**src/rtl/lsu_rmw_if.sv**
```systemverilog
// Core request/response and data-memory bundle for lsu_rmw.
// slave is the LSU view; master is the core/memory view.
interface lsu_rmw_if;
  logic        req_valid;
  logic        req_ready;
  logic        req_we;
  logic [2:0]  req_funct3;
  logic [31:0] req_addr;
  logic [31:0] req_wdata;
  logic        rsp_valid;
  logic [31:0] rsp_rdata;
  logic        rsp_err;
  logic [31:0] mem_A;
  logic [31:0] mem_WD;
  logic        mem_WE;
  logic [31:0] mem_RD;

  modport slave (
    input  req_valid, req_we, req_funct3,
    input  req_addr, req_wdata, mem_RD,
    output req_ready, rsp_valid, rsp_rdata,
    output rsp_err, mem_A, mem_WD, mem_WE
  );

  modport master (
    output req_valid, req_we, req_funct3,
    output req_addr, req_wdata, mem_RD,
    input  req_ready, rsp_valid, rsp_rdata,
    input  rsp_err, mem_A, mem_WD, mem_WE
  );
endinterface

```
**src/rtl/lsu_rmw.sv**
```systemverilog
// RV32I load/store unit with read-modify-write for SB/SH.
// Define LSU_MISALIGN_TRAP_EN to reject misaligned H/W accesses.
module lsu_rmw (
  input  logic      CLK,
  input  logic      RST,
  lsu_rmw_if.slave  bus
);
  typedef enum logic [2:0] {
    IDLE, LOAD, MERGE, WRITE, RESP
  } state_e;

  state_e      state_q, state_d;
  logic        we_q, we_d;
  logic [2:0]  f3_q, f3_d;
  logic [31:0] addr_q, addr_d;
  logic [31:0] wdata_q, wdata_d;
  logic [31:0] merge_q, merge_d;
  logic [31:0] rdata_q, rdata_d;
  logic        err_q, err_d;
  logic        code_ok;
  logic        mis;

  function automatic logic [31:0] ext(
    input logic [2:0]  f,
    input logic [31:0] d
  );
    case (f)
      3'd0:    ext = {{24{d[7]}}, d[7:0]};
      3'd1:    ext = {{16{d[15]}}, d[15:0]};
      3'd4:    ext = {24'h0, d[7:0]};
      3'd5:    ext = {16'h0, d[15:0]};
      default: ext = d;
    endcase
  endfunction

  always_comb begin
    if (bus.req_we)
      code_ok = bus.req_funct3 <= 3'd2;
    else
      code_ok = bus.req_funct3 != 3'd3 &&
                bus.req_funct3 <= 3'd5;
  end

`ifdef LSU_MISALIGN_TRAP_EN
  // H/HU/SH share funct3[1:0]=01, W/SW use 10
  assign mis =
    (bus.req_funct3[1:0] == 2'b01 &&
     bus.req_addr[0]) ||
    (bus.req_funct3[1:0] == 2'b10 &&
     bus.req_addr[1:0] != 2'b00);
`else
  assign mis = 1'b0;
`endif

  always_comb begin
    state_d       = state_q;
    we_d          = we_q;
    f3_d          = f3_q;
    addr_d        = addr_q;
    wdata_d       = wdata_q;
    merge_d       = merge_q;
    rdata_d       = rdata_q;
    err_d         = err_q;
    bus.req_ready = 1'b0;
    bus.mem_A     = 32'h0;
    bus.mem_WD    = 32'h0;
    bus.mem_WE    = 1'b0;
    unique case (state_q)
      IDLE: begin
        bus.req_ready = 1'b1;
        if (bus.req_valid) begin
          we_d    = bus.req_we;
          f3_d    = bus.req_funct3;
          addr_d  = bus.req_addr;
          wdata_d = bus.req_wdata;
          rdata_d = 32'h0;
          err_d   = 1'b0;
          if (!code_ok || mis) begin
            err_d   = 1'b1;
            state_d = RESP;
          end else if (!bus.req_we)
            state_d = LOAD;
          else if (bus.req_funct3 == 3'd2)
            state_d = WRITE;
          else
            state_d = MERGE;
        end
      end
      LOAD: begin
        bus.mem_A = addr_q;
        rdata_d   = ext(f3_q, bus.mem_RD);
        state_d   = RESP;
      end
      MERGE: begin
        bus.mem_A = addr_q;
        if (f3_q[0])
          merge_d = {bus.mem_RD[31:16], wdata_q[15:0]};
        else
          merge_d = {bus.mem_RD[31:8], wdata_q[7:0]};
        state_d = WRITE;
      end
      WRITE: begin
        bus.mem_A  = addr_q;
        bus.mem_WE = !RST;
        bus.mem_WD = (f3_q == 3'd2) ? wdata_q : merge_q;
        state_d    = RESP;
      end
      RESP:    state_d = IDLE;
      default: state_d = IDLE;
    endcase
  end

  always_ff @(posedge CLK) begin
    if (RST) begin
      state_q <= IDLE;
      we_q    <= 1'b0;
      f3_q    <= 3'd0;
      addr_q  <= 32'h0;
      wdata_q <= 32'h0;
      merge_q <= 32'h0;
      rdata_q <= 32'h0;
      err_q   <= 1'b0;
    end else begin
      state_q <= state_d;
      we_q    <= we_d;
      f3_q    <= f3_d;
      addr_q  <= addr_d;
      wdata_q <= wdata_d;
      merge_q <= merge_d;
      rdata_q <= rdata_d;
      err_q   <= err_d;
    end
  end

  assign bus.rsp_valid = (state_q == RESP);
  assign bus.rsp_rdata = rdata_q;
  assign bus.rsp_err   = err_q;

  logic unused;
  assign unused = we_q;
endmodule

```
**src/flat_wrapper.sv**
```systemverilog
// flat-port wrapper written by rule: the top's interface ports become plain ports
module lsu_rmw_flat 
  (CLK, RST, bus_req_valid, bus_req_we, bus_req_funct3, bus_req_addr, bus_req_wdata, bus_mem_RD, bus_req_ready, bus_rsp_valid, bus_rsp_rdata, bus_rsp_err, bus_mem_A, bus_mem_WD, bus_mem_WE);
  lsu_rmw_if bus_i ();
  input  logic CLK;
  input  logic RST;
  input wire logic [$bits(bus_i.req_valid)-1:0] bus_req_valid;
  input wire logic [$bits(bus_i.req_we)-1:0] bus_req_we;
  input wire logic [$bits(bus_i.req_funct3)-1:0] bus_req_funct3;
  input wire logic [$bits(bus_i.req_addr)-1:0] bus_req_addr;
  input wire logic [$bits(bus_i.req_wdata)-1:0] bus_req_wdata;
  input wire logic [$bits(bus_i.mem_RD)-1:0] bus_mem_RD;
  output wire logic [$bits(bus_i.req_ready)-1:0] bus_req_ready;
  output wire logic [$bits(bus_i.rsp_valid)-1:0] bus_rsp_valid;
  output wire logic [$bits(bus_i.rsp_rdata)-1:0] bus_rsp_rdata;
  output wire logic [$bits(bus_i.rsp_err)-1:0] bus_rsp_err;
  output wire logic [$bits(bus_i.mem_A)-1:0] bus_mem_A;
  output wire logic [$bits(bus_i.mem_WD)-1:0] bus_mem_WD;
  output wire logic [$bits(bus_i.mem_WE)-1:0] bus_mem_WE;
  assign bus_i.req_valid = bus_req_valid;
  assign bus_i.req_we = bus_req_we;
  assign bus_i.req_funct3 = bus_req_funct3;
  assign bus_i.req_addr = bus_req_addr;
  assign bus_i.req_wdata = bus_req_wdata;
  assign bus_i.mem_RD = bus_mem_RD;
  assign bus_req_ready = bus_i.req_ready;
  assign bus_rsp_valid = bus_i.rsp_valid;
  assign bus_rsp_rdata = bus_i.rsp_rdata;
  assign bus_rsp_err = bus_i.rsp_err;
  assign bus_mem_A = bus_i.mem_A;
  assign bus_mem_WD = bus_i.mem_WD;
  assign bus_mem_WE = bus_i.mem_WE;
  lsu_rmw u_core (.CLK(CLK), .RST(RST), .bus(bus_i));
endmodule
```
**config.mk**
```make
export PLATFORM = ihp-sg13g2
export DESIGN_NAME = lsu_rmw_flat
export DESIGN_NICKNAME = d
export VERILOG_FILES = /design/src/rtl/lsu_rmw_if.sv /design/src/rtl/lsu_rmw.sv /design/src/flat_wrapper.sv
export SDC_FILE = /design/constraint.sdc
export NUM_CORES = 1
export LEC_CHECK = 0
export BUFFER_PORTS_ARGS = -buffer_cell sg13g2_buf_2
export CORE_MARGIN = 24
export CORE_UTILIZATION = 53
export DETAILED_ROUTE_END_ITERATION = 12
export HOLD_SLACK_MARGIN = 0.12
export PLACE_DENSITY = 0.92
export SLEW_MARGIN = 20
export SYNTH_ARGS = -nofsm -noshare
export SYNTH_HDL_FRONTEND = slang
export SYNTH_SLANG_ARGS = --single-unit
```
**constraint.sdc**
```tcl
create_clock -name CLK -period 1.5 [get_ports CLK]
set_clock_uncertainty 0.15 [all_clocks]
set_input_delay 0.15 -clock CLK [delete_from_list [all_inputs] [get_ports CLK]]
set_output_delay 0.15 -clock CLK [all_outputs]
set_load 0.005 [all_outputs]
```
==> results.py, run 1 <==
metrics = {
    "critical_path": {
        "cpLargestDelayFamily": "simple AND/OR/NAND/NOR gates",
        "slowest_delay_ps": 210,
        "reg2reg_from": "u_core.state_q[1]",
        "critical_path_depth": 6,
        "reg2reg_to": "u_core.bus.rsp_rdata[15]",
        "crit_required_ps": 1200,
        "start_kind": "register",
        "r2r_cells": 7,
        "crit_end": "bus_mem_WD[20]",
        "crit_slowest_cell": "dfrbpq_2",
        "cp_cell_sequence": "nor2_2 > nand2_2 > buf_2 > nand2_1 > a21oi_2 > buf_2",
        "cp.buffers_inverters": 2,
        "crit_fanout": 8,
        "end_kind": "output port",
        "cp_common_cell": "buf_2",
        "cp.arrival_ps": 1340,
        "setup.worst_path.class": "register to output port",
        "critPathLaunch": "u_core.f3_q[2]",
        "regToRegSetupSlack_ps": -60,
    },
    "synthesis": {
        "netlist_area_um2": 11900,
        "syn-instance-count": 764,
        "yosys-top-cells-area": "dfrbpq_1 (56%), nand2_1 (17%), a21oi_1 (10%)",
        "synth_seq_cells": 135,
        "avgSynthCellArea_um2": 15.5,
        "yosys_warnings": 1,
        "synth_top_area_share_pct": 55.8,
        "yosysSeqAreaShare_pct": 55.8,
        "synthDistinctLibCells": 25,
        "yosysTopAreaCell": "dfrbpq_1",
    },
    "route": {
        "antenna_left": 0,
        "via_per_inst": 6.86,
        "drt_pass1_iterations": 5,
        "drt_iter0_markers": 1292,
        "drt_wl_total_um": 51600,
        "wl_per_cell_um": 39.5,
        "route.vias.total": 8957,
        "drc": 0,
    },
    "floorplanning": {
        "initial_core_util_pct": 55.3,
        "die_y_um": 198,
        "fp.dieW_um": 198,
        "io_pins": 203,
        "die_area_um2": 39000,
        "row_count": 38,
        "design.core.area_um2": 21400,
        "tap_cells": 0,
    },
    "cells_and_area": {
        "regArea_um2": 6620,
        "fin_cells": 1306,
        "n_antenna_cell": 0,
        "final_nets": 1404,
        "multi_input_area_um2": 4880,
        "area_growth_pct": 57.6,
        "drive_gt1_share_pct": 26.6,
        "fillers": 542,
    },
    "run_status": {
        "violations": "fanout limit, setup timing",
        "outcome": "complete, but fails checks",
    },
    "power": {
        "power_per_cell_area_nw_per_um2": 588,
        "power_frac_clock_pct": 43.4,
        "power_leakage_nw": 386,
        "switchingPower_mw": 2.27,
        "pwr-share-comb_pct": 9.4,
        "peakVddDrop_uv": 14000,
        "seq_power_share_pct": 47.3,
        "p_total_mw": 11.0,
        "internal_power_mw": 8.73,
        "p_sw_share_pct": 20.6,
    },
    "clocking": {
        "cts.sinks": 135,
        "clkTransAtPathRegs_ps": 30,
        "cts_buffers": 49,
        "insertion_delay_ps": 380,
        "cts_buffer_depth": 3,
        "root_buffer": "buf_8",
        "cts_tree": "built",
        "htreeDepth": 5,
    },
    "place": {
        "dp_cells": 1125,
        "place_congestion": 0.586,
        "portBuffers": 202,
        "dp_hpwl_um": 23700,
        "pre_cts_ws_ps": 116,
    },
    "sta": {
        "worst_slack_ps": -142,
        "hold_viol_final": 0,
        "tns_ps": -2450,
        "min_period_ps": 1640,
        "rsz0062_at_grt": "yes",
        "fin_crit_sh_pct": 109,
        "tightest_slew_ps": 390,
        "hold_slack_ps": 145,
        "clock.fmax_mhz": 609,
        "drv_fanout": 1,
        "setup_violations": 38,
        "slew_viol_final": 0,
        "slew_headroom_pct": 84.4,
    },
    "grt": {
        "grt_overflow": 0,
        "antenna_found_initial": 0,
        "first_global_vias": 7890,
        "grt_usage_pct": 15.0,
        "grt_max_degree": 17,
        "grt_pass1_wl_um": 64200,
    },
    "flow_run": {
        "maxCapViolCount": 0,
    },
    "worst_hold_path": {
        "min_path_type": "register to register",
    },
}
[through the flow]
stage	utilization (%)	instance area, um^2
final	87.2	18700
after global placement	69.3	14900
after global routing	87.2	18700
after CTS	85.3	18300
after floorplan	-	12800
after detailed placement	69.3	14900
[final cells by class]
type,count,share of cell area (%)
clock buffer,49,8.05
sequential,135,35.4
clock inverter,7,0.204
multi-input combinational,566,26.1
timing repair buffer,414,24.9
tie,135,5.24
[synthesized netlist by cell type (all sizes together)]
cell	n
and2	37
nor2b	2
o21ai	9
nor4	2
a21oi	138
mux2	8
nand2	278
nor3	11
nor2	32
nand3	32
nand2b	4
tiehi	1
a22oi	8
nand3b	1
buf	62
dfrbpq	135
or2	4
[per-layer routing]
layer	GRT usage, %	part of all wire, %	routed length (um)	up-vias
Metal1	-	-	-	3554
Metal2	39.5	44	22500	4275
Metal3	20.2	38	19400	1067
Metal4	2.70	18	9350	61
Metal5	0	0.52	268	-
[registers in the layout, summed over array words and instances, names as in the netlist]
signal                count
u_core.merge_q           32
u_core.f3_q               3
u_core.state_q            3
u_core.addr_q            32
u_core.wdata_q           32
u_core.bus.rsp_err        1
u_core.bus.rsp_rdata     32
[worst min path at each step]
stage,slack (ps),startpoint,endpoint,cells past startpoint
floorplan,110,bus_req_addr[0],u_core.addr_q[0],2
global placement,120,u_core.bus.rsp_rdata[14],u_core.bus.rsp_rdata[14],2
detailed placement,130,u_core.bus.rsp_rdata[9],u_core.bus.rsp_rdata[9],2
CTS,140,u_core.bus.rsp_rdata[13],u_core.bus.rsp_rdata[13],2
global route,160,bus_req_addr[24],u_core.addr_q[24],4
finish,140,u_core.addr_q[27],u_core.addr_q[27],2
[cell usage in the layout (no fill, tap or decap), drive strengths merged, types with 11 or more instances in the layout]
cell,instances
nand2,278
nand3,32
dfrbpq,135
nor2,32
tiehi,135
nor3,11
and2,37
dlygate4sd3,104
a21oi,138
buf,359
[worst register-to-register path, delay by kind of cell, from the launching register on]
family / cells / stage delay, ps
compound gates: 2 / 290
buf+inv: 3 / 500
flops: 1 / 220
simple gates: 2 / 230
[timing repair]
action,in CTS,in global routing
setup endpoints to repair,53,114
resized for setup,35,59
setup buffers,8,16
hold buffers,104,0
pin swaps,1,5
hold endpoints to repair,127,0
[cells by family after synthesis]
kind of cell	Yosys count	share of synthesized area, %
other cells	1	0.0612
mux	8	1.22
compound gates	155	12.0
flops	135	55.8
simple gates	403	26.3
buf+inv	62	4.63
[power groups by stage]
| stage | registers, mW | clock network [mW] | logic [mW] |
|---|---|---|---|
| after floorplan | 5.18 | 0 | 0.382 |
| after global placement | 5.20 | 0 | 0.610 |
| after detailed placement | 5.21 | 0 | 0.631 |
| after CTS | 5.17 | 4.53 | 0.835 |
| after global routing | 5.20 | 4.89 | 1.08 |
| final | 5.20 | 4.77 | 1.03 |
(Power assumes the default switching activity.)
==> run 2: changes to the inputs <==
ABC_AREA = 1   (was unset)
==> run 2 against run 1 <==
Global-route usage down 1.4 points; setup slack improved by 12 ps; non-clock buffer count up 42; critical path type is now register to register; hold slack got worse by 7.5 ps; wire length is 17% lower; first-iteration DRC count decreased by 33%; power grew 4.5%; sequential share of layout area down 1.1 points; fmax up 0.75%; cell count rose by 4.8%; register-to-register slack worse by 70 ps; critical endpoint is now u_core.state_q[0]; the flow still finishes with violations (fanout limit, setup timing); critical path depth increased by 10.
==> results.py, run 2 <==
metrics = {
    "run_status": {
        "outcome": "complete, but fails checks",
        "violations": "fanout limit, setup timing",
    },
    "critical_path": {
        "start_kind": "register",
        "setup.worst_path.class": "register to register",
        "reg2reg_to": "u_core.state_q[0]",
        "r2r_cells": 16,
        "end_kind": "register",
        "crit_fanout": 4,
        "crit_end": "u_core.state_q[0]",
        "regToRegSetupSlack_ps": -130,
        "crit_required_ps": 1590,
        "cp.arrival_ps": 1720,
        "reg2reg_from": "u_core.state_q[0]",
        "critPathLaunch": "u_core.state_q[0]",
    },
    "floorplanning": {
        "fp.dieW_um": 200,
        "tap_cells": 0,
        "die_area_um2": 40000,
        "io_pins": 203,
        "die_y_um": 200,
        "initial_core_util_pct": 54.7,
        "row_count": 39,
        "design.core.area_um2": 22400,
    },
    "place": {
        "pre_cts_ws_ps": 192,
        "place_congestion": 0.590,
        "portBuffers": 202,
        "post_dp_cell_area_um2": 15200,
        "dp_hpwl_um": 23900,
    },
    "synthesis": {
        "synth_top_area_share_pct": 54.0,
        "yosysTopAreaCell": "dfrbpq_1",
        "synth_seq_cells": 135,
        "avgSynthCellArea_um2": 15.5,
        "netlist_area_um2": 12200,
        "yosys-top-cells-area": "dfrbpq_1 (54%), o21ai_1 (11%), a21oi_1 (10%)",
        "ys.flop_type": "dfrbpq_1",
        "syn-instance-count": 790,
        "yosysSeqAreaShare_pct": 54.0,
        "yosys_warnings": 1,
        "yosys-top-cells-count": "o21ai_1 (153), a21oi_1 (139), dfrbpq_1 (135), inv_1 (111), nand2_1 (61)",
        "synthDistinctLibCells": 18,
        "synth_most_common_cell": "o21ai_1",
    },
    "route": {
        "route.vias.total": 8220,
        "drt_pass1_iterations": 5,
        "antenna_left": 0,
        "drt_wl_total_um": 42900,
        "via_per_inst": 6.00,
        "wl_per_cell_um": 31.4,
        "drc": 0,
        "metal4_length_um": 5580,
        "drt_iter0_markers": 869,
        "drt-metal2-wl_um": 21400,
        "wl_metal3_um": 15800,
    },
    "sta": {
        "tns_ps": -2990,
        "hold_slack_ps": 137,
        "slew_viol_final": 0,
        "fin_crit_sh_pct": 109,
        "setup_violations": 52,
        "rsz0062_at_grt": "yes",
        "hold_viol_final": 0,
        "min_period_ps": 1630,
        "tightest_slew_ps": 286,
        "worst_slack_ps": -130,
        "slew_headroom_pct": 88.6,
        "clock.fmax_mhz": 613,
        "drv_fanout": 1,
    },
    "clocking": {
        "cts_buffers": 49,
        "cts_buffer_depth": 3,
        "cts_tree": "built",
        "cts.sinks": 135,
        "htreeDepth": 5,
        "root_buffer": "buf_8",
        "clkTransAtPathRegs_ps": 20,
        "insertion_delay_ps": 370,
    },
    "worst_hold_path": {
        "min_path_type": "register to register",
        "hold_depth": 2,
    },
    "grt": {
        "grt_max_degree": 17,
        "first_global_vias": 7600,
        "grt_pass1_wl_um": 59400,
        "grt_overflow": 0,
        "grt_usage_pct": 13.6,
        "antenna_found_initial": 0,
    },
    "power": {
        "power_leakage_nw": 401,
        "peakVddDrop_uv": 24300,
        "power_per_cell_area_nw_per_um2": 595,
    },
    "cells_and_area": {
        "final_nets": 1467,
        "final_common_cell": "buf_2",
        "layout_common_cells": "buf_2 (219), o21ai_1 (153), tiehi (135)",
        "drive_gt1_share_pct": 27.2,
        "n_antenna_cell": 0,
        "area_growth_pct": 57.8,
        "finalInstanceArea_um2": 19300,
        "fillers": 653,
    },
    "flow_run": {
        "maxCapViolCount": 0,
    },
}
run 2: timing repair:
action / 4_1_cts / 5_1_grt
setup buffers: 13 / 31
hold endpoints to repair: 127 / 0
gates cloned: 0 / 0
hold buffers: 108 / 0
setup endpoints to repair: 52 / 59
gates resized for setup: 39 / 50
pin swaps: 5 / 12
run 2: worst min path at each step:
stage | startpoint | to | slack, ps
4_1_cts | u_core.addr_q[13] | u_core.addr_q[13] | 140
2_1_floorplan | bus_req_funct3[1] | u_core.f3_q[1] | 110
3_3_place_gp | u_core.wdata_q[31] | u_core.wdata_q[31] | 130
3_5_place_dp | u_core.addr_q[13] | u_core.addr_q[13] | 130
5_1_grt | u_core.wdata_q[26] | u_core.wdata_q[26] | 150
6_report | u_core.addr_q[1] | u_core.addr_q[1] | 140
run 2: worst max-delay path: stages (launching register included):
cell and delay (ps):
dfrbpq_2 190, buf_1 90, nor2_2 70, buf_1 70, buf_1 60, buf_1 60, buf_1 60, buf_1 70
buf_1 70, buf_1 70, buf_1 60, buf_1 70, buf_1 70, buf_1 90, buf_1 90, nand3_1 90
a21oi_1 70
run 2: layout make-up:
cell class              count  area [um^2]  share of cell area, %
clock inverters             7         38.1                  0.197
flip-flops and latches    135         6620                   34.3
clock buffers              49         1500                   7.79
repair buffers            456         5180                   26.8
tie cells                 135          980                   5.07
multi-input cells         472         4350                   22.5
inverters                 115          635                   3.29
run 2: where the power goes:
part	internal, mW	switching, mW
sequential	5.26	0.106
clock	3.17	1.46
combinational	0.669	0.824
run 2: per-stage QoR:
| stage | util [%] | std cells | power, mW |
|---|---|---|---|
| 3_3_place_gp | 67.8 | 1167 | 6.30 |
| 5_1_grt | 86.4 | 1369 | 11.8 |
| 6_report | 86.4 | 1369 | 11.5 |
| 2_1_floorplan | - | 924 | 6.01 |
| 4_1_cts | 84.2 | 1344 | 11.1 |
| 3_5_place_dp | 67.8 | 1167 | 6.34 |
run 2: routing by layer:
layer	global-route usage [%]	vias to the layer above	share of wire [%]
Metal4	2.75	18	13
Metal2	36.5	3832	50
Metal1	-	3716	-
Metal5	0	-	0.23
Metal3	17.6	654	37
run 2: kinds of logic (layout without fill, tap and decap cells):
kind of cell | after synthesis | after routing | synth area share [%]
DFF | 135 | 135 | 54.0
and+or+nand+nor | 152 | 152 | 10.0
other | 1 | 135 | 0.0593
AOI/OAI and AO/OA | 320 | 320 | 24.7
buffers and inverters | 182 | 627 | 11.2
==> run 3: changes to the inputs <==
BUFFER_PORTS_ARGS = -buffer_cell sg13g2_buf_1   (was -buffer_cell sg13g2_buf_2)
==> run 3 against run 2 <==
Sequential cell count unchanged; hold slack about the same; largest power group unchanged; via count up 0.47%; design area down 3.0%; combinational power down 9%; setup slack better by 18 ps; non-clock buffer count down 7; clock power about the same; die area unchanged; global-route usage about the same; critical path depth down 8; wire length down 0.72%; the flow still finishes with violations (fanout limit, setup timing).
==> results.py, run 3 (synthesis results as in run 2) <==
metrics = {
    "cells_and_area": {
        "fin_cells": 1362,
        "area_growth_pct": 53.0,
        "final_nets": 1460,
        "n_antenna_cell": 0,
        "layout_common_cells": "buf_1 (272), o21ai_1 (153), tiehi (135)",
        "drive_gt1_share_pct": 13.8,
        "final_common_cell": "buf_1",
    },
    "sta": {
        "worst_slack_ps": -112,
        "tightest_slew_ps": 254,
        "min_period_ps": 1610,
        "hold_viol_final": 0,
        "fin_crit_sh_pct": 107,
        "setup_violations": 29,
        "drv_fanout": 1,
        "clock.fmax_mhz": 620,
        "slew_viol_final": 0,
        "slew_headroom_pct": 89.9,
        "rsz0062_at_grt": "yes",
    },
    "critical_path": {
        "cp.arrival_ps": 1310,
        "reg2reg_from": "u_core.f3_q[2]",
        "end_kind": "output port",
        "start_kind": "register",
        "crit_required_ps": 1200,
        "regToRegSetupSlack_ps": 10,
        "crit_fanout": 7,
        "r2r_cells": 16,
        "reg2reg_to": "u_core.f3_q[2]",
        "setup.worst_path.class": "register to output port",
    },
    "floorplanning": {
        "die_area_um2": 40000,
        "die_y_um": 200,
        "io_pins": 203,
        "fp.dieW_um": 200,
        "row_count": 39,
        "design.core.area_um2": 22400,
        "tap_cells": 0,
        "initial_core_util_pct": 54.7,
    },
    "run_status": {
        "outcome": "complete, but fails checks",
        "violations": "fanout limit, setup timing",
    },
    "clocking": {
        "htreeDepth": 5,
        "cts_tree": "built",
        "cts_buffer_depth": 3,
        "cts_buffers": 49,
        "root_buffer": "buf_8",
        "clkTransAtPathRegs_ps": 20,
        "cts.sinks": 135,
        "insertion_delay_ps": 370,
    },
    "route": {
        "wl_per_cell_um": 31.3,
        "drt_wl_total_um": 42600,
        "drt_pass1_iterations": 7,
        "route.vias.total": 8259,
        "via_per_inst": 6.06,
        "drt_iter0_markers": 875,
        "antenna_left": 0,
        "drc": 0,
    },
    "place": {
        "dp_hpwl_um": 23500,
        "place_congestion": 0.585,
        "portBuffers": 202,
        "dp_cells": 1168,
    },
    "power": {
        "peakVddDrop_uv": 8490,
        "p_total_mw": 11.3,
        "power_leakage_nw": 412,
        "power_per_cell_area_nw_per_um2": 604,
    },
    "grt": {
        "antenna_found_initial": 0,
        "grt_overflow": 0,
        "grt_usage_pct": 13.6,
        "first_global_vias": 7664,
        "grt_pass1_wl_um": 59600,
        "grt_max_degree": 17,
    },
    "flow_run": {
        "maxCapViolCount": 0,
    },
    "worst_hold_path": {
        "holdCritStartpoint": "u_core.addr_q[1]",
        "hold_depth": 2,
        "min_path_type": "register to register",
        "hold_end": "u_core.addr_q[1]",
    },
}
-- run 3: worst max-delay path: stages, from the launching register on --
cell and delay, ps:
dfrbpq_2 190, inv_2 40, nand3_1 110, buf_2 110, buf_8 90, buf_16 80
o21ai_1 150, a21oi_1 80, buf_2 90
-- run 3: routing by layer --
| metal | routed length (um) | global-route usage, % | vias up | share of wire [%] |
|---|---|---|---|---|
| Metal1 | - | - | 3703 | - |
| Metal2 | 20600 | 36.1 | 3831 | 48 |
| Metal3 | 16000 | 17.9 | 704 | 38 |
| Metal4 | 5940 | 2.72 | 21 | 14 |
| Metal5 | 76 | 0.0176 | - | 0.18 |
-- run 3: through the flow --
| step | setup TNS, ps | hold slack [ps] | worst slack [ps] | instance area, um^2 | utilization, % |
|---|---|---|---|---|---|
| 5_1_grt | -4750 | 153 | -205 | 18700 | 83.8 |
| 6_report | -1740 | 137 | -112 | 18700 | 83.8 |
| 2_1_floorplan | 0 | 111 | 471 | 13200 | - |
| 3_3_place_gp | 0 | 126 | 246 | 14900 | 66.6 |
| 4_1_cts | -1150 | 137 | -76.5 | 18500 | 82.5 |
| 3_5_place_dp | 0 | 130 | 170 | 14900 | 66.6 |
-- run 3: worst max path at each step --
stage	start	endpoint	slack [ps]	cells past startpoint
finish	u_core.f3_q[0]	bus_mem_WD[14]	-110	8
global route	u_core.f3_q[0]	bus_mem_WD[14]	-200	8
CTS	u_core.f3_q[2]	bus_mem_WD[22]	-80	8
detailed placement	u_core.state_q[0]	bus_mem_WD[7]	170	6
global placement	u_core.state_q[0]	bus_mem_WD[4]	250	6
floorplan	u_core.f3_q[0]	u_core.bus.rsp_rdata[15]	470	8
-- run 3: what timing repair did --
action | 4_1_cts | 5_1_grt
hold endpoints to repair | 128 | 0
pin swaps | 5 | 6
gates resized for setup | 27 | 58
endpoints found under the setup margin | 48 | 60
setup buffers | 30 | 8
hold buffers | 104 | 0
-- run 3: cell type report --
cell class                      instances  area [um^2]
Sequential cell                       135         6620
Timing Repair Buffer                  449         4640
Multi-Input combinational cell        472         4310
Fill cell                             733         3630
Clock buffer                           49         1500
Tie cell                              135          980
Inverter                              115          639
Clock inverter                          7         38.1
-- run 3: power by group --
group	internal (mW)	switching, mW
clock network	3.17	1.43
registers	5.26	0.102
logic	0.557	0.801
